==> src/rtl/clk_en_gen_pkg.sv <==
// clk_en_gen_pkg: shared FSM state type and divisor helper for the clock-enable generator.
package clk_en_gen_pkg;
  typedef enum logic [1:0] {WAIT_LOCK, SETTLE, RUN} clk_en_state_t;
  // Divisors 0 and 1 both mean "strobe every cycle".
  function automatic logic [31:0] div_eff(input logic [31:0] d);
    return (d < 32'd2) ? 32'd1 : d;
  endfunction
endpackage

==> src/rtl/clk_en_div_chan.sv <==
// clk_en_div_chan: one enable channel with period-boundary divisor update and realign.
module clk_en_div_chan
  import clk_en_gen_pkg::*;
#(
  parameter int DIV_W = 16
) (
  input  logic             clk,
  input  logic             rst_n,
  input  logic             run,
  input  logic             realign,
  input  logic [DIV_W-1:0] div,
  output logic             ce
);
  logic [DIV_W-1:0] div_act, cnt, eff, d;
  logic             was_run, tc;
  // The first run cycle has no latched divisor yet, so it uses the live one.
  always_comb begin
    eff = DIV_W'(div_eff(32'(div)));
    d   = was_run ? div_act : eff;
    tc  = cnt == d - DIV_W'(1);
  end
  always_ff @(posedge clk or negedge rst_n) begin
    if (!rst_n) begin
      was_run <= 1'b0;
      ce      <= 1'b0;
      cnt     <= '0;
      div_act <= '0;
    end else begin
      was_run <= run;
      ce      <= run && tc;
      cnt     <= (run && !realign && !tc) ? cnt + DIV_W'(1) : '0;
      div_act <= (run && (realign || tc)) ? eff : d;
    end
  end
endmodule

==> src/rtl/clk_en_gen.sv <==
// clk_en_gen: lock-qualified multi-channel clock-enable generator.
module clk_en_gen
  import clk_en_gen_pkg::*;
#(
  parameter int NUM_CH    = 4,
  parameter int DIV_W     = 16,
  parameter int LOCK_WAIT = 256,
  parameter int SYNC_STG  = 2
) (
  input  logic                    i_clk,
  input  logic                    i_reset_n,
  input  logic                    i_locked,
  input  logic [NUM_CH*DIV_W-1:0] i_div,
  input  logic                    i_realign,
  output logic                    o_ready,
  output logic [NUM_CH-1:0]       o_ce,
  output logic                    o_lost
);
  localparam int SW = $clog2(LOCK_WAIT + 1);
  logic [SYNC_STG-1:0] sync;
  logic [SW-1:0]       scnt;
  logic                lk_s, run, realign;
  clk_en_state_t       state, nxt;
  always_ff @(posedge i_clk or negedge i_reset_n) begin
    if (!i_reset_n) begin
      sync    <= '0;
      state   <= WAIT_LOCK;
      scnt    <= '0;
      o_ready <= 1'b0;
      o_lost  <= 1'b0;
    end else begin
      sync    <= {sync[SYNC_STG-2:0], i_locked};
      state   <= nxt;
      scnt    <= (nxt == SETTLE) ? ((state == SETTLE) ? scnt + SW'(1) : SW'(1)) : '0;
      o_ready <= nxt == RUN;
      o_lost  <= o_lost || (state == RUN && !lk_s);
    end
  end
  always_comb begin
    lk_s = sync[SYNC_STG-1];
    nxt  = !lk_s ? WAIT_LOCK :
           (state == WAIT_LOCK) ? SETTLE :
           (state == SETTLE && scnt == SW'(LOCK_WAIT)) ? RUN : state;
  end
  // Channels only count while staying in RUN, so the exit edge clears them.
  always_comb begin
    run     = state == RUN && lk_s;
    realign = run && i_realign;
  end
  for (genvar i = 0; i < NUM_CH; i++) begin : g_ch
    clk_en_div_chan #(.DIV_W(DIV_W)) u_chan (
      .clk    (i_clk),
      .rst_n  (i_reset_n),
      .run    (run),
      .realign(realign),
      .div    (i_div[i*DIV_W +: DIV_W]),
      .ce     (o_ce[i])
    );
  end
endmodule

==> config.mk <==
export PLATFORM = asap7
export DESIGN_NAME = clk_en_gen
export DESIGN_NICKNAME = d
export VERILOG_FILES = /design/src/rtl/clk_en_gen_pkg.sv /design/src/rtl/clk_en_div_chan.sv /design/src/rtl/clk_en_gen.sv
export SDC_FILE = /design/constraint.sdc
export NUM_CORES = 1
export LEC_CHECK = 0
export CAP_MARGIN = 20
export CELL_PAD_IN_SITES_DETAIL_PLACEMENT = 1
export CELL_PAD_IN_SITES_GLOBAL_PLACEMENT = 1
export CORE_MARGIN = 0.75
export CORE_UTILIZATION = 35
export CORNER = WC
export CTS_CLUSTER_SIZE = 8
export DETAILED_ROUTE_END_ITERATION = 16
export DONT_BUFFER_PORTS = 1
export HOLD_SLACK_MARGIN = 8.0
export PLACE_DENSITY = 0.69
export SETUP_SLACK_MARGIN = 40.0
export SYNTH_ARGS = -nofsm -noshare
export SYNTH_HDL_FRONTEND = slang
export SYNTH_SLANG_ARGS = --single-unit
==> constraint.sdc <==
# times in ps, capacitances in fF
create_clock -name i_clk -period 970 [get_ports i_clk]
set_input_delay 291 -clock i_clk [delete_from_list [all_inputs] [get_ports i_clk]]
set_output_delay 291 -clock i_clk [all_outputs]
set_load 3 [all_outputs]
==> impl_results.html, run 1 <==
<table>
<tr><th>Metric</th><th>Value</th></tr>
<tr><th colspan="2">Final layout</th></tr>
<tr><td>Final-stage net count</td><td>1463</td></tr>
<tr><td>Proportion of layout cells with a drive suffix above 1</td><td>27.4%</td></tr>
<tr><td>Inserted Diodes</td><td>0</td></tr>
<tr><td>Leading cell types in the layout, fill and taps excluded</td><td>148 x DFFASRHQNx1, 148 x TIEHIx1, 140 x NAND2x1</td></tr>
<tr><td>Filler instances</td><td>2802</td></tr>
<tr><td>Area added between synthesis and finish</td><td>9.20%</td></tr>
<tr><th colspan="2">Setup path</th></tr>
<tr><td>Reg2Reg Launch Point</td><td>g_ch[1].u_chan.was_run</td></tr>
<tr><td>Data arrival time of the worst path</td><td>927 ps</td></tr>
<tr><td>Worst r2r path cells</td><td>10</td></tr>
<tr><td>CP startpoint kind</td><td>input pin</td></tr>
<tr><td>List of cells traversed by the critical path</td><td>OR4x1, OR5x1, OR5x1, BUFx2, AO21x1, AND5x1, OR3x1, AND5x1, AO32x2, BUFx3, NOR2x1, AO21x2</td></tr>
<tr><td>CP peak stage delay</td><td>91 ps</td></tr>
<tr><td>Class of the most critical setup path</td><td>in2reg</td></tr>
<tr><td>Worst Setup End Kind</td><td>flop</td></tr>
<tr><td>Max Fanout on Critical Path</td><td>10</td></tr>
<tr><td>Data required time of the worst path</td><td>1045 ps</td></tr>
<tr><td>Worst setup path start</td><td>i_div[46]</td></tr>
<tr><td>Cell type of the slowest stage on the worst timing path</td><td>OR5x1</td></tr>
<tr><th colspan="2">Power</th></tr>
<tr><td>Part of the power in combinational logic</td><td>13.8%</td></tr>
<tr><td>Share of total power consumed by net switching</td><td>29.6%</td></tr>
<tr><td>Cell-internal power</td><td>0.222 mW</td></tr>
<tr><td>Power share of the sequential group</td><td>31.3%</td></tr>
<tr><td>Final Power</td><td>0.317 mW</td></tr>
<tr><td>Power dissipated by switching net loads</td><td>0.0937 mW</td></tr>
<tr><td>Static leakage</td><td>1850 nW</td></tr>
<tr><td>Max IR drop VDD</td><td>1.38 mV</td></tr>
<tr><td>PwrDens</td><td>1730 nW/um^2</td></tr>
<tr><td>Share of power burned in the clock network</td><td>54.8%</td></tr>
<tr><th colspan="2">Global routing</th></tr>
<tr><td>GR Overflow Total</td><td>0</td></tr>
<tr><td>Global Route Usage Sum</td><td>8.34%</td></tr>
<tr><td>Vias in the first global route</td><td>11100</td></tr>
<tr><td>Pin count of the biggest net entering global routing</td><td>149</td></tr>
<tr><td>Global-route wire length before repair</td><td>5.88 mm</td></tr>
<tr><th colspan="2">Synth</th></tr>
<tr><td>Cell count after synthesis</td><td>1265</td></tr>
<tr><td>Syn_area_per_cell</td><td>0.133 sq um</td></tr>
<tr><td>Fraction of the mapped netlist area in compound gates</td><td>15.3%</td></tr>
<tr><td>Total number of yosys warnings</td><td>1</td></tr>
<tr><td>Top-area cell type share of the netlist area</td><td>33.4%</td></tr>
<tr><td>Share of synthesized cell area in full adder, half adder and majority cells</td><td>0%</td></tr>
<tr><td>Top area cells in the synthesized netlist</td><td>DFFASRHQNx1 33%, NAND2x1 7.3%, XNOR2x2 5.7%</td></tr>
<tr><td>Simple-gate portion of the synthesized area</td><td>37.0%</td></tr>
<tr><td>Syn Std Cell Area</td><td>168 sq um</td></tr>
<tr><td>Dominant combinational cell family by area after synthesis</td><td>simple AND/OR/NAND/NOR gates</td></tr>
<tr><td>Main synth FF type</td><td>DFFASRHQNx1</td></tr>
<tr><td>Sequential-to-total area share from yosys stat</td><td>33.4%</td></tr>
<tr><td>Number of different library cells in the post-synthesis netlist</td><td>45</td></tr>
<tr><td>Cell type with the largest total area after synthesis</td><td>DFFASRHQNx1</td></tr>
<tr><td>Share of the synthesized netlist area taken by xor and xnor gates</td><td>9.27%</td></tr>
<tr><td>Total of flip-flops plus latches after synthesis</td><td>148</td></tr>
<tr><td>Synth async-reset ratio</td><td>100%</td></tr>
<tr><th colspan="2">Flow run</th></tr>
<tr><td>Count of maximum capacitance violations</td><td>0</td></tr>
<tr><th colspan="2">Floorplan</th></tr>
<tr><td>Core box area</td><td>472 sq um</td></tr>
<tr><td>Starting density of the core</td><td>35.5%</td></tr>
<tr><td>Placement Rows</td><td>80</td></tr>
<tr><td>Height of the chip</td><td>23.4 um</td></tr>
<tr><td>Die width</td><td>23.4 um</td></tr>
<tr><td>Area enclosed by the die boundary</td><td>547 sq um</td></tr>
<tr><td>Number of top-level pins</td><td>74</td></tr>
<tr><th colspan="2">Detailed routing</th></tr>
<tr><td>Number of DRC markers after the initial detailed-route iteration</td><td>261</td></tr>
<tr><td>Number of detailed-routing iterations run before antenna repair</td><td>4</td></tr>
<tr><td>Residual DRC</td><td>0</td></tr>
<tr><td>Vias</td><td>12100</td></tr>
<tr><td>Wire per inst</td><td>2.40 um</td></tr>
<tr><td>Number of routed nets with antenna violations</td><td>0</td></tr>
<tr><td>Wirelength, routed</td><td>3.77 mm</td></tr>
<tr><td>Via density</td><td>7.71</td></tr>
<tr><th colspan="2">Clock network</th></tr>
<tr><td>Clock tree from TritonCTS</td><td>built</td></tr>
<tr><td>Clock transition time at the flip-flop clock pins of the worst setup and hold paths</td><td>18 ps</td></tr>
<tr><td>Hold-fix buffers at CTS</td><td>0</td></tr>
<tr><td>CTS sink count</td><td>148</td></tr>
<tr><td>Count of cells resized by post-cts repair</td><td>0</td></tr>
<tr><td>Number of post-CTS setup repair buffers</td><td>0</td></tr>
<tr><td>Maximum number of buffers from clock root to sink</td><td>2</td></tr>
<tr><td>H-tree Lvls</td><td>4</td></tr>
<tr><td>Buffer type at the clock tree root</td><td>BUFx8</td></tr>
<tr><td>Source-to-sink clock delay at the later pin of the worst-skew pair</td><td>118 ps</td></tr>
<tr><td>Clock buffers created by TritonCTS</td><td>17</td></tr>
<tr><th colspan="2">Place</th></tr>
<tr><td>Detailed placer's ending HPWL</td><td>2.82 mm</td></tr>
<tr><td>Port Buf Inserts</td><td>0</td></tr>
<tr><td>GP Congestion</td><td>0.549</td></tr>
<tr><th colspan="2">Worst hold path</th></tr>
<tr><td>Hold Startpoint</td><td>sync[0]</td></tr>
<tr><td>Cell depth of the worst hold path</td><td>1</td></tr>
<tr><td>Worst hold-check path type</td><td>reg2reg</td></tr>
<tr><th colspan="2">Timing</th></tr>
<tr><td>Final Hold Viols</td><td>0</td></tr>
<tr><td>Max Clk Rate</td><td>1170 MHz</td></tr>
<tr><td>Count of endpoints failing setup in the final report</td><td>0</td></tr>
<tr><td>Least-Margin Pin Slew</td><td>181 ps</td></tr>
<tr><td>Final-report max-slew violation count</td><td>0</td></tr>
<tr><td>Post-Route Setup TNS</td><td>0 ps</td></tr>
<tr><td>Final critical path time including I/O delays and setup</td><td>851 ps</td></tr>
<tr><td>RSZ-0062 raised after global routing</td><td>no</td></tr>
<tr><td>Tightest slew margin relative to the limit</td><td>43.4%</td></tr>
<tr><td>Final Skew</td><td>9.90 ps</td></tr>
<tr><td>Post-route clock period utilization</td><td>87.8%</td></tr>
<tr><th colspan="2">Outcome</th></tr>
<tr><td>Run status</td><td>finished clean</td></tr>
</table>
==> power groups by stage <==
stage          sequential, mW  combinational (mW)  clock (mW)
2_1_floorplan           0.101              0.0390           0
4_1_cts                0.0994              0.0415       0.177
3_3_place_gp            0.101              0.0411           0
3_5_place_dp            0.101              0.0414           0
6_report               0.0994              0.0439       0.174
5_1_grt                0.0996              0.0463       0.183
==> layer usage <==
metal / routed length [um] / part of all wire (%) / global-route usage (%) / vias to the layer above
M1: - / - / - / 4542
M2: 1520 / 40 / 18.8 / 7007
M3: 1900 / 50 / 17.0 / 467
M4: 261 / 6.9 / 2.72 / 74
M5: 89 / 2.4 / 2.21 / 0
M6: 0 / 0 / 0 / 0
M7: 0 / 0 / 0 / -
==> critical path, delay by kind of cell <==
kind,cells,cell delay [ps]
simple gates,7,377
compound gates,3,148
buf+inv,2,107
==> final timing paths <==
check / end / slack [ps]
max reg2reg: g_ch[3].u_chan.cnt[11] / 121
min reg2reg: sync[1] / 73
max: g_ch[2].u_chan.div_act[4] / 119
max in group asynchronous: g_ch[1].u_chan.div_act[8] / 719
min: sync[1] / 73
min in group asynchronous: g_ch[2].u_chan.div_act[8] / 141
==> synthesized netlist by cell type (3+ instances only) <==
| master | n |
|---|---|
| AND2x2 | 90 |
| AND3x1 | 102 |
| AND3x2 | 8 |
| AND4x1 | 34 |
| AND5x1 | 23 |
| AO21x1 | 69 |
| AO21x2 | 13 |
| AO221x1 | 4 |
| AO22x1 | 5 |
| AO31x2 | 3 |
| AOI211x1 | 6 |
| AOI21x1 | 15 |
| AOI221x1 | 4 |
| AOI22x1 | 5 |
| BUFx12f | 3 |
| BUFx2 | 36 |
| BUFx3 | 14 |
| BUFx6f | 4 |
| DFFASRHQNx1 | 148 |
| INVx1 | 69 |
| NAND2x1 | 140 |
| NAND3x1 | 8 |
| NOR2x1 | 67 |
| NOR3x1 | 15 |
| OA211x2 | 20 |
| OA21x2 | 37 |
| OA222x2 | 3 |
| OA22x2 | 3 |
| OAI21x1 | 35 |
| OR2x2 | 50 |
| OR3x1 | 79 |
| OR4x1 | 30 |
| OR5x1 | 12 |
| XNOR2x2 | 60 |
| XOR2x2 | 37 |
==> flip-flops by register name, indices dropped and copies added (netlist names) <==
signal	count
sync	2
state	2
scnt	9
g_ch.u_chan.was_run	1
o_ready	1
o_lost	1
g_ch.u_chan.div_act	64
g_ch.u_chan.ce	4
g_ch.u_chan.cnt	64
==> stage by stage <==
stage	cell area [sq um]	instances	setup WS (ps)	hold slack [ps]	utilization (%)
4_1_cts	183	1567	123	72.8	38.7
6_report	183	1568	119	72.6	38.8
3_3_place_gp	176	1535	17.9	73.7	37.2
5_1_grt	183	1568	92.1	78.6	38.8
3_5_place_dp	176	1535	9.14	72.9	37.2
2_1_floorplan	174	1412	41.2	67.2	-
==> cell families after synthesis <==
kind of cell / after synthesis
AO/OA/AOI/OAI: 228
AND/OR/NAND/NOR: 662
XOR/XNOR: 97
buffers and inverters: 129
other: 1
flip-flops: 148
==> final cells by class <==
class | instances | area [sq um] | area share (%)
inverters | 71 | 3.19 | 1.74
repair buffers | 22 | 2.52 | 1.38
clock inverters | 13 | 1.41 | 0.772
flip-flops and latches | 148 | 56.1 | 30.6
well taps | 160 | 4.67 | 2.55
tie cells | 148 | 6.47 | 3.53
multi-input cells | 987 | 103 | 56.3
clock buffers | 19 | 5.69 | 3.10
(Power assumes the default switching activity.)
==> inputs of run 2 (changes only) <==
--- a/config.mk
+++ b/config.mk
@@ -8,7 +8,6 @@
 export CAP_MARGIN = 20
 export CELL_PAD_IN_SITES_DETAIL_PLACEMENT = 1
 export CELL_PAD_IN_SITES_GLOBAL_PLACEMENT = 1
-export CORE_MARGIN = 0.75
 export CORE_UTILIZATION = 35
 export CORNER = WC
 export CTS_CLUSTER_SIZE = 8
==> run 2 against run 1 <==
Net effect: largest power group unchanged; critical path depth fell by 1; hold slack worse by 6.9 ps; routed wire length shrank 0.56%; highest routed layer unchanged; sequential share of layout area about the same; global-route usage is 0.23 points lower; die area is 4.3% higher; via count fell by 0.74%; fmax decreased by 1.4%; clock skew rose by 2.2 ps; power increased by 3.5%; clock power grew 7%; utilization hardly changed.
==> impl_results.html, run 2 (synthesis gave the netlist of run 1 again) <==
<table>
<tr><th>Metric</th><th>Value</th></tr>
<tr><th colspan="2">Detailed routing</th></tr>
<tr><td>Number of DRC markers after the initial detailed-route iteration</td><td>263 (+0.77%)</td></tr>
<tr><td>Number of detailed-routing iterations run before antenna repair</td><td>4 (unchanged)</td></tr>
<tr><td>Vias</td><td>12000 (-0.74%)</td></tr>
<tr><td>Wirelength, routed</td><td>3.74 mm (-0.56%)</td></tr>
<tr><td>Via density</td><td>7.65 (-0.80%)</td></tr>
<tr><td>Number of routed nets with antenna violations</td><td>0 (unchanged)</td></tr>
<tr><td>Wire per inst</td><td>2.39 um (-0.62%)</td></tr>
<tr><td>Residual DRC</td><td>0 (unchanged)</td></tr>
<tr><th colspan="2">Global routing</th></tr>
<tr><td>Vias in the first global route</td><td>11100 (-0.71%)</td></tr>
<tr><td>Global-route wire length before repair</td><td>5.85 mm (-0.48%)</td></tr>
<tr><td>Pin count of the biggest net entering global routing</td><td>149 (unchanged)</td></tr>
<tr><td>GR Overflow Total</td><td>0 (unchanged)</td></tr>
<tr><td>Global Route Usage Sum</td><td>8.11% (-0.23 points)</td></tr>
<tr><th colspan="2">Timing</th></tr>
<tr><td>Post-Route Setup TNS</td><td>0 ps (unchanged)</td></tr>
<tr><td>Final Hold Viols</td><td>0 (unchanged)</td></tr>
<tr><td>Least-Margin Pin Slew</td><td>180 ps (-0.885 ps)</td></tr>
<tr><td>Post-route clock period utilization</td><td>89.0% (+1.3 points)</td></tr>
<tr><td>RSZ-0062 raised after global routing</td><td>no</td></tr>
<tr><td>Count of endpoints failing setup in the final report</td><td>0 (unchanged)</td></tr>
<tr><td>Final-report max-slew violation count</td><td>0 (unchanged)</td></tr>
<tr><td>Final Skew</td><td>12.1 ps (+2.17 ps)</td></tr>
<tr><td>Final critical path time including I/O delays and setup</td><td>864 ps (+12.2 ps)</td></tr>
<tr><td>Tightest slew margin relative to the limit</td><td>43.7% (+0.28 points)</td></tr>
<tr><td>Max Clk Rate</td><td>1160 MHz (-1.4%)</td></tr>
<tr><th colspan="2">Setup path</th></tr>
<tr><td>Dominant delay contributor by cell family on the critical path</td><td>simple AND/OR/NAND/NOR gates</td></tr>
<tr><td>Data required time of the worst path</td><td>1044 ps (about the same)</td></tr>
<tr><td>Worst Setup End Kind</td><td>flop</td></tr>
<tr><td>Cell type of the slowest stage on the worst timing path</td><td>OR5x1</td></tr>
<tr><td>Class of the most critical setup path</td><td>in2reg</td></tr>
<tr><td>CP startpoint kind</td><td>input pin</td></tr>
<tr><td>CP peak stage delay</td><td>82 ps (-9 ps)</td></tr>
<tr><td>Data arrival time of the worst path</td><td>938 ps (+11 ps)</td></tr>
<tr><td>List of cells traversed by the critical path</td><td>OR4x1, OR5x1, OR5x1, BUFx2, AOI21x1, OA211x2, AO21x1, AND5x1, AO32x2, BUFx2, AO21x2</td></tr>
<tr><td>Max Fanout on Critical Path</td><td>12 (+2)</td></tr>
<tr><td>Buffers plus inverters on the worst setup path</td><td>2 (unchanged)</td></tr>
<tr><th colspan="2">Floorplan</th></tr>
<tr><td>Height of the chip</td><td>23.9 um (+2.1%)</td></tr>
<tr><td>Core box area</td><td>472 sq um (unchanged)</td></tr>
<tr><td>Number of top-level pins</td><td>74 (unchanged)</td></tr>
<tr><td>Area enclosed by the die boundary</td><td>571 sq um (+4.3%)</td></tr>
<tr><td>Starting density of the core</td><td>35.5% (unchanged)</td></tr>
<tr><td>Placement Rows</td><td>80 (unchanged)</td></tr>
<tr><td>Die width</td><td>23.9 um (+2.1%)</td></tr>
<tr><th colspan="2">Clock network</th></tr>
<tr><td>Count of cells resized by post-cts repair</td><td>0 (unchanged)</td></tr>
<tr><td>CTS sink count</td><td>148 (unchanged)</td></tr>
<tr><td>Source-to-sink clock delay at the later pin of the worst-skew pair</td><td>121 ps (+2 ps)</td></tr>
<tr><td>Buffer type at the clock tree root</td><td>BUFx8</td></tr>
<tr><td>Maximum number of buffers from clock root to sink</td><td>2 (unchanged)</td></tr>
<tr><td>Clock tree from TritonCTS</td><td>built</td></tr>
<tr><td>Clock transition time at the flip-flop clock pins of the worst setup and hold paths</td><td>19 ps (about the same)</td></tr>
<tr><td>Number of post-CTS setup repair buffers</td><td>0 (unchanged)</td></tr>
<tr><td>Clock buffers created by TritonCTS</td><td>17 (unchanged)</td></tr>
<tr><td>Hold-fix buffers at CTS</td><td>0 (unchanged)</td></tr>
<tr><td>H-tree Lvls</td><td>4 (unchanged)</td></tr>
<tr><th colspan="2">Flow run</th></tr>
<tr><td>Count of maximum capacitance violations</td><td>0 (unchanged)</td></tr>
<tr><th colspan="2">Final layout</th></tr>
<tr><td>Largest registers</td><td>g_ch.u_chan.cnt: 64 flops, g_ch.u_chan.div_act: 64 flops, scnt: 9 flops</td></tr>
<tr><td>Non-filler instance count after layout</td><td>1569 (+0.064%)</td></tr>
<tr><td>Area added between synthesis and finish</td><td>9.22% (about the same)</td></tr>
<tr><td>Leading cell types in the layout, fill and taps excluded</td><td>148 x DFFASRHQNx1, 148 x TIEHIx1, 140 x NAND2x1</td></tr>
<tr><td>Proportion of layout cells with a drive suffix above 1</td><td>27.5% (+0.052 points)</td></tr>
<tr><td>Filler instances</td><td>2782 (-0.71%)</td></tr>
<tr><td>Inserted Diodes</td><td>0 (unchanged)</td></tr>
<tr><td>Final-stage net count</td><td>1464 (+0.068%)</td></tr>
<tr><th colspan="2">Power</th></tr>
<tr><td>Max IR drop VDD</td><td>1.46 mV (+6.4%)</td></tr>
<tr><td>Static leakage</td><td>1850 nW (+0.12%)</td></tr>
<tr><td>PwrDens</td><td>1790 nW/um^2 (+3.5%)</td></tr>
<tr><th colspan="2">Place</th></tr>
<tr><td>GP Congestion</td><td>0.554 (+0.95%)</td></tr>
<tr><td>Port Buf Inserts</td><td>0 (unchanged)</td></tr>
<tr><td>Placed instance count</td><td>1537 (+0.13%)</td></tr>
<tr><td>Detailed placer's ending HPWL</td><td>2.83 mm (+0.39%)</td></tr>
<tr><th colspan="2">Outcome</th></tr>
<tr><td>Run status</td><td>finished clean</td></tr>
<tr><th colspan="2">Worst hold path</th></tr>
<tr><td>Worst hold-check path type</td><td>reg2reg</td></tr>
</table>
[run 2: cell types whose count changed in the layout (fill, tap and decap cells not counted), sizes merged]
cell     delta
INV         -5
CKINVDC     -1
BUF         +7
[run 2: cell type report]
cell class                      count  area (sq um)  share of cell area [%]
Clock inverter                      7         0.642                   0.350
Timing Repair Buffer               23          2.10                    1.15
Tie cell                          148          6.47                    3.53
Multi-Input combinational cell    987           103                    56.3
Inverter                           71          3.19                    1.74
Clock buffer                       25          6.91                    3.77
Tap cell                          160          4.67                    2.55
Sequential cell                   148          56.1                    30.6
[run 2: final timing paths]
kind | from | to | slack (ps) | cells past startpoint
max | i_div[46] | g_ch[2].u_chan.div_act[10] | 106 | 11
min | sync[0] | sync[1] | 66 | 1
max reg2reg | g_ch[1].u_chan.was_run | g_ch[3].u_chan.cnt[3] | 118 | 11
min reg2reg | sync[0] | sync[1] | 66 | 1
max in group asynchronous | i_reset_n | g_ch[1].u_chan.div_act[3] | 760 | 0
min in group asynchronous | i_reset_n | g_ch[2].u_chan.div_act[7] | 143 | 0
[run 2: power breakdown]
group | switching (mW) | internal, mW
Sequential | 0.00207 | 0.0971
Clock | 0.0653 | 0.122
Combinational | 0.0204 | 0.0198
Total | 0.0878 | 0.239
[run 2: per-layer routing]
layer / routed length, um / GRT usage [%] / vias to the layer above
M1: - / - / 4544
M2: 1550 / 18.8 / 6935
M3: 1780 / 15.5 / 455
M4: 328 / 3.40 / 67
M5: 92 / 2.15 / 0
M6: 0 / 0 / 0
M7: 0 / 0 / -
[run 2: metrics by stage]
stage                     hold WS [ps]  total power, mW  utilization (%)  setup WS (ps)  area [sq um]
after floorplan                   67.2            0.140                -           41.2           174
after global placement            75.2            0.142             37.2           8.89           176
after detailed placement          73.9            0.143             37.2           4.46           176
after CTS                         68.5            0.331             38.8            116           183
after global routing              70.4            0.340             38.8           85.8           183
final                             65.7            0.328             38.8            106           183
==> inputs of run 3 (changes only) <==
--- a/config.mk
+++ b/config.mk
@@ -5,6 +5,7 @@
 export SDC_FILE = /design/constraint.sdc
 export NUM_CORES = 1
 export LEC_CHECK = 0
+export BUFFER_PORTS_ARGS = -buffer_cell BUFx2_ASAP7_75t_R
 export CAP_MARGIN = 20
 export CELL_PAD_IN_SITES_DETAIL_PLACEMENT = 1
 export CELL_PAD_IN_SITES_GLOBAL_PLACEMENT = 1
@@ -12,9 +13,8 @@
 export CORNER = WC
 export CTS_CLUSTER_SIZE = 8
 export DETAILED_ROUTE_END_ITERATION = 16
-export DONT_BUFFER_PORTS = 1
 export HOLD_SLACK_MARGIN = 8.0
-export PLACE_DENSITY = 0.69
+export PLACE_DENSITY = 0.71
 export SETUP_SLACK_MARGIN = 40.0
 export SYNTH_ARGS = -nofsm -noshare
 export SYNTH_HDL_FRONTEND = slang
==> run 3 against run 2 <==
Net effect: non-clock buffer count rose by 80; combinational power up 25%; routed wire length decreased by 0.19%; global-route usage about the same; utilization grew 1.2 points; count of clock-buffer cells in the layout fell by 4; cell area grew 3.0%; hold slack gained 6.1 ps; die area did not move; final cell count increased by 5.1%; via count rose by 2.2%; fmax is 0.93% lower; critical path type unchanged.
==> impl_results.html, run 3 (synthesis gave the netlist of run 1 again) <==
<table>
<tr><th>Metric</th><th>Value</th></tr>
<tr><th colspan="2">Detailed routing</th></tr>
<tr><td>Number of DRC markers after the initial detailed-route iteration</td><td>233 (-11%)</td></tr>
<tr><td>Routed length on M3</td><td>1.86 mm (+4.9%)</td></tr>
<tr><td>Number of detailed-routing iterations run before antenna repair</td><td>4 (unchanged)</td></tr>
<tr><td>Amount of wire on M4 after detailed routing</td><td>230 um (-30%)</td></tr>
<tr><td>Vias</td><td>12300 (+2.2%)</td></tr>
<tr><td>Wirelength, routed</td><td>3.74 mm (-0.19%)</td></tr>
<tr><td>Number of routed nets with antenna violations</td><td>0 (unchanged)</td></tr>
<tr><td>Via density</td><td>7.44 (-2.7%)</td></tr>
<tr><td>Wl on M2</td><td>1.58 mm (+2.5%)</td></tr>
<tr><td>Residual DRC</td><td>0 (unchanged)</td></tr>
<tr><td>Wire per inst</td><td>2.27 um (-5.0%)</td></tr>
<tr><th colspan="2">Power</th></tr>
<tr><td>Static leakage</td><td>1930 nW (+4.4%)</td></tr>
<tr><td>PwrDens</td><td>1700 nW/um^2 (-4.8%)</td></tr>
<tr><td>Part of the power in combinational logic</td><td>16.2% (+3.5 points)</td></tr>
<tr><td>Share of total power consumed by net switching</td><td>29.6% (+2.9 points)</td></tr>
<tr><td>Max IR drop VDD</td><td>1.90 mV (+30%)</td></tr>
<tr><td>Power dissipated by switching net loads</td><td>0.0953 mW (+8.6%)</td></tr>
<tr><td>Cell-internal power</td><td>0.225 mW (-5.9%)</td></tr>
<tr><td>Power share of the sequential group</td><td>30.9% (+0.6 points)</td></tr>
<tr><td>Share of power burned in the clock network</td><td>52.9% (-4.1 points)</td></tr>
<tr><th colspan="2">Place</th></tr>
<tr><td>Detailed placer's ending HPWL</td><td>2.85 mm (+0.66%)</td></tr>
<tr><td>GP Congestion</td><td>0.549 (-0.87%)</td></tr>
<tr><td>Port Buf Inserts</td><td>73 (+73)</td></tr>
<tr><td>Placement Cell Area</td><td>182 sq um (+3.6%)</td></tr>
<tr><th colspan="2">Floorplan</th></tr>
<tr><td>Starting density of the core</td><td>35.5% (unchanged)</td></tr>
<tr><td>Die width</td><td>23.9 um (unchanged)</td></tr>
<tr><td>Area enclosed by the die boundary</td><td>571 sq um (unchanged)</td></tr>
<tr><td>Placement Rows</td><td>80 (unchanged)</td></tr>
<tr><td>Number of top-level pins</td><td>74 (unchanged)</td></tr>
<tr><td>Core box area</td><td>472 sq um (unchanged)</td></tr>
<tr><td>Height of the chip</td><td>23.9 um (unchanged)</td></tr>
<tr><th colspan="2">Final layout</th></tr>
<tr><td>Largest registers</td><td>g_ch.u_chan.cnt: 64 flops, g_ch.u_chan.div_act: 64 flops, scnt: 9 flops</td></tr>
<tr><td>Leading cell types in the layout, fill and taps excluded</td><td>148 x DFFASRHQNx1, 148 x TIEHIx1, 140 x NAND2x1</td></tr>
<tr><td>Final instance area</td><td>189 sq um (+3.0%)</td></tr>
<tr><td>Filler instances</td><td>2864 (+2.9%)</td></tr>
<tr><td>Final-stage net count</td><td>1544 (+5.5%)</td></tr>
<tr><td>Inserted Diodes</td><td>0 (unchanged)</td></tr>
<tr><td>Area added between synthesis and finish</td><td>12.5%</td></tr>
<tr><td>Proportion of layout cells with a drive suffix above 1</td><td>31.4% (+3.9 points)</td></tr>
<tr><th colspan="2">Setup path</th></tr>
<tr><td>Reg-to-reg endpoint</td><td>g_ch[3].u_chan.cnt[12]</td></tr>
<tr><td>Reg2Reg Launch Point</td><td>g_ch[1].u_chan.was_run</td></tr>
<tr><td>Setup slack of the most critical reg-to-reg path</td><td>109 ps (-9 ps)</td></tr>
<tr><td>CP startpoint kind</td><td>input pin</td></tr>
<tr><td>Worst setup path start</td><td>i_div[46]</td></tr>
<tr><td>Worst setup endpoint</td><td>g_ch[2].u_chan.div_act[15]</td></tr>
<tr><td>Max Fanout on Critical Path</td><td>14 (+2)</td></tr>
<tr><td>Worst r2r path cells</td><td>10 (-1)</td></tr>
<tr><td>Class of the most critical setup path</td><td>in2reg</td></tr>
<tr><td>Worst Setup End Kind</td><td>flop</td></tr>
<tr><td>Data required time of the worst path</td><td>1043 ps (about the same)</td></tr>
<tr><td>Data arrival time of the worst path</td><td>945 ps (+7 ps)</td></tr>
<tr><th colspan="2">Clock network</th></tr>
<tr><td>Source-to-sink clock delay at the later pin of the worst-skew pair</td><td>119 ps (-2 ps)</td></tr>
<tr><td>Clock transition time at the flip-flop clock pins of the worst setup and hold paths</td><td>18 ps (about the same)</td></tr>
<tr><td>Clock tree from TritonCTS</td><td>built</td></tr>
<tr><td>Count of cells resized by post-cts repair</td><td>0 (unchanged)</td></tr>
<tr><td>H-tree Lvls</td><td>4 (unchanged)</td></tr>
<tr><td>Buffer type at the clock tree root</td><td>BUFx8</td></tr>
<tr><td>Maximum number of buffers from clock root to sink</td><td>2 (unchanged)</td></tr>
<tr><td>Hold-fix buffers at CTS</td><td>0 (unchanged)</td></tr>
<tr><td>Clock buffers created by TritonCTS</td><td>17 (unchanged)</td></tr>
<tr><td>Number of post-CTS setup repair buffers</td><td>0 (unchanged)</td></tr>
<tr><td>CTS sink count</td><td>148 (unchanged)</td></tr>
<tr><th colspan="2">Timing</th></tr>
<tr><td>Post-route clock period utilization</td><td>89.9% (+0.84 points)</td></tr>
<tr><td>Count of endpoints failing setup in the final report</td><td>0 (unchanged)</td></tr>
<tr><td>Final Skew</td><td>12.3 ps (+0.213 ps)</td></tr>
<tr><td>Least-Margin Pin Slew</td><td>224 ps (+43.3 ps)</td></tr>
<tr><td>Final critical path time including I/O delays and setup</td><td>872 ps (+8.12 ps)</td></tr>
<tr><td>Final-report max-slew violation count</td><td>0 (unchanged)</td></tr>
<tr><td>Tightest slew margin relative to the limit</td><td>30.2% (-14 points)</td></tr>
<tr><td>Max Clk Rate</td><td>1150 MHz (-0.93%)</td></tr>
<tr><td>RSZ-0062 raised after global routing</td><td>no</td></tr>
<tr><td>Post-Route Setup TNS</td><td>0 ps (unchanged)</td></tr>
<tr><td>Final Hold Viols</td><td>0 (unchanged)</td></tr>
<tr><th colspan="2">Global routing</th></tr>
<tr><td>Pin count of the biggest net entering global routing</td><td>77 (-48%)</td></tr>
<tr><td>Vias in the first global route</td><td>11900 (+7.6%)</td></tr>
<tr><td>GR Overflow Total</td><td>0 (unchanged)</td></tr>
<tr><td>Global-route wire length before repair</td><td>5.96 mm (+1.9%)</td></tr>
<tr><td>Global Route Usage Sum</td><td>8.14% (+0.028 points)</td></tr>
<tr><th colspan="2">Outcome</th></tr>
<tr><td>Run status</td><td>finished clean</td></tr>
<tr><th colspan="2">Flow run</th></tr>
<tr><td>Count of maximum capacitance violations</td><td>0 (unchanged)</td></tr>
<tr><th colspan="2">Worst hold path</th></tr>
<tr><td>Worst hold-check path type</td><td>reg2reg</td></tr>
</table>
-- run 3: power groups by stage --
stage / clock [mW] / sequential, mW / combinational [mW]
final: 0.170 / 0.0995 / 0.0521
after detailed placement: 0 / 0.101 / 0.0519
after global routing: 0.179 / 0.0996 / 0.0550
after global placement: 0 / 0.101 / 0.0515
after floorplan: 0 / 0.101 / 0.0390
after CTS: 0.173 / 0.0995 / 0.0521
-- run 3: worst max-delay path, stage by stage --
cell	delay, ps
BUFx2	26
OR4x1	59
OR5x1	84
OR5x1	81
AO21x1	76
BUFx6f	54
AND3x1	29
AOI221x1	20
AND5x1	63
AO32x2	55
BUFx6f	43
OA21x2	36
AO21x2	24
-- run 3: layout make-up --
cell class                 count  area [sq um]  area share, %
timing repair buffer         103          8.40           4.45
clock buffer                  21          5.83           3.09
tie                          148          6.47           3.43
multi-input combinational    987           103           54.7
sequential                   148          56.1           29.7
clock inverter                11         0.933          0.494
inverter                      71          3.19           1.69
tap                          160          4.67           2.47
-- run 3: how the worst min path moves through the flow --
stage	start	end	slack [ps]	cells after the start
finish	sync[0]	sync[1]	72	1
global route	sync[0]	sync[1]	75	1
CTS	sync[0]	sync[1]	73	1
detailed placement	sync[0]	sync[1]	71	1
global placement	sync[0]	sync[1]	72	1
floorplan	sync[0]	sync[1]	67	1
-- run 3: metrics by stage --
| step | hold WS, ps | util [%] | setup WS (ps) | total power [mW] | std cells |
|---|---|---|---|---|---|
| after floorplan | 67.2 | - | 41.2 | 0.140 | 1412 |
| after global placement | 71.7 | 38.5 | -2.06 | 0.153 | 1617 |
| after detailed placement | 71.2 | 38.5 | -5.79 | 0.153 | 1617 |
| after CTS | 73.3 | 40.0 | 108 | 0.325 | 1649 |
| after global routing | 75.0 | 40.0 | 76.8 | 0.333 | 1649 |
| final | 71.8 | 40.0 | 98.2 | 0.322 | 1649 |
-- run 3: per-layer routing --
layer | global-route usage [%] | up-vias | part of all wire, %
M1 | - | 4704 | -
M2 | 19.3 | 7057 | 42
M3 | 16.4 | 439 | 50
M4 | 2.32 | 67 | 6.2
M5 | 1.62 | 0 | 1.6
M6 | 0 | 0 | 0
M7 | 0 | - | 0
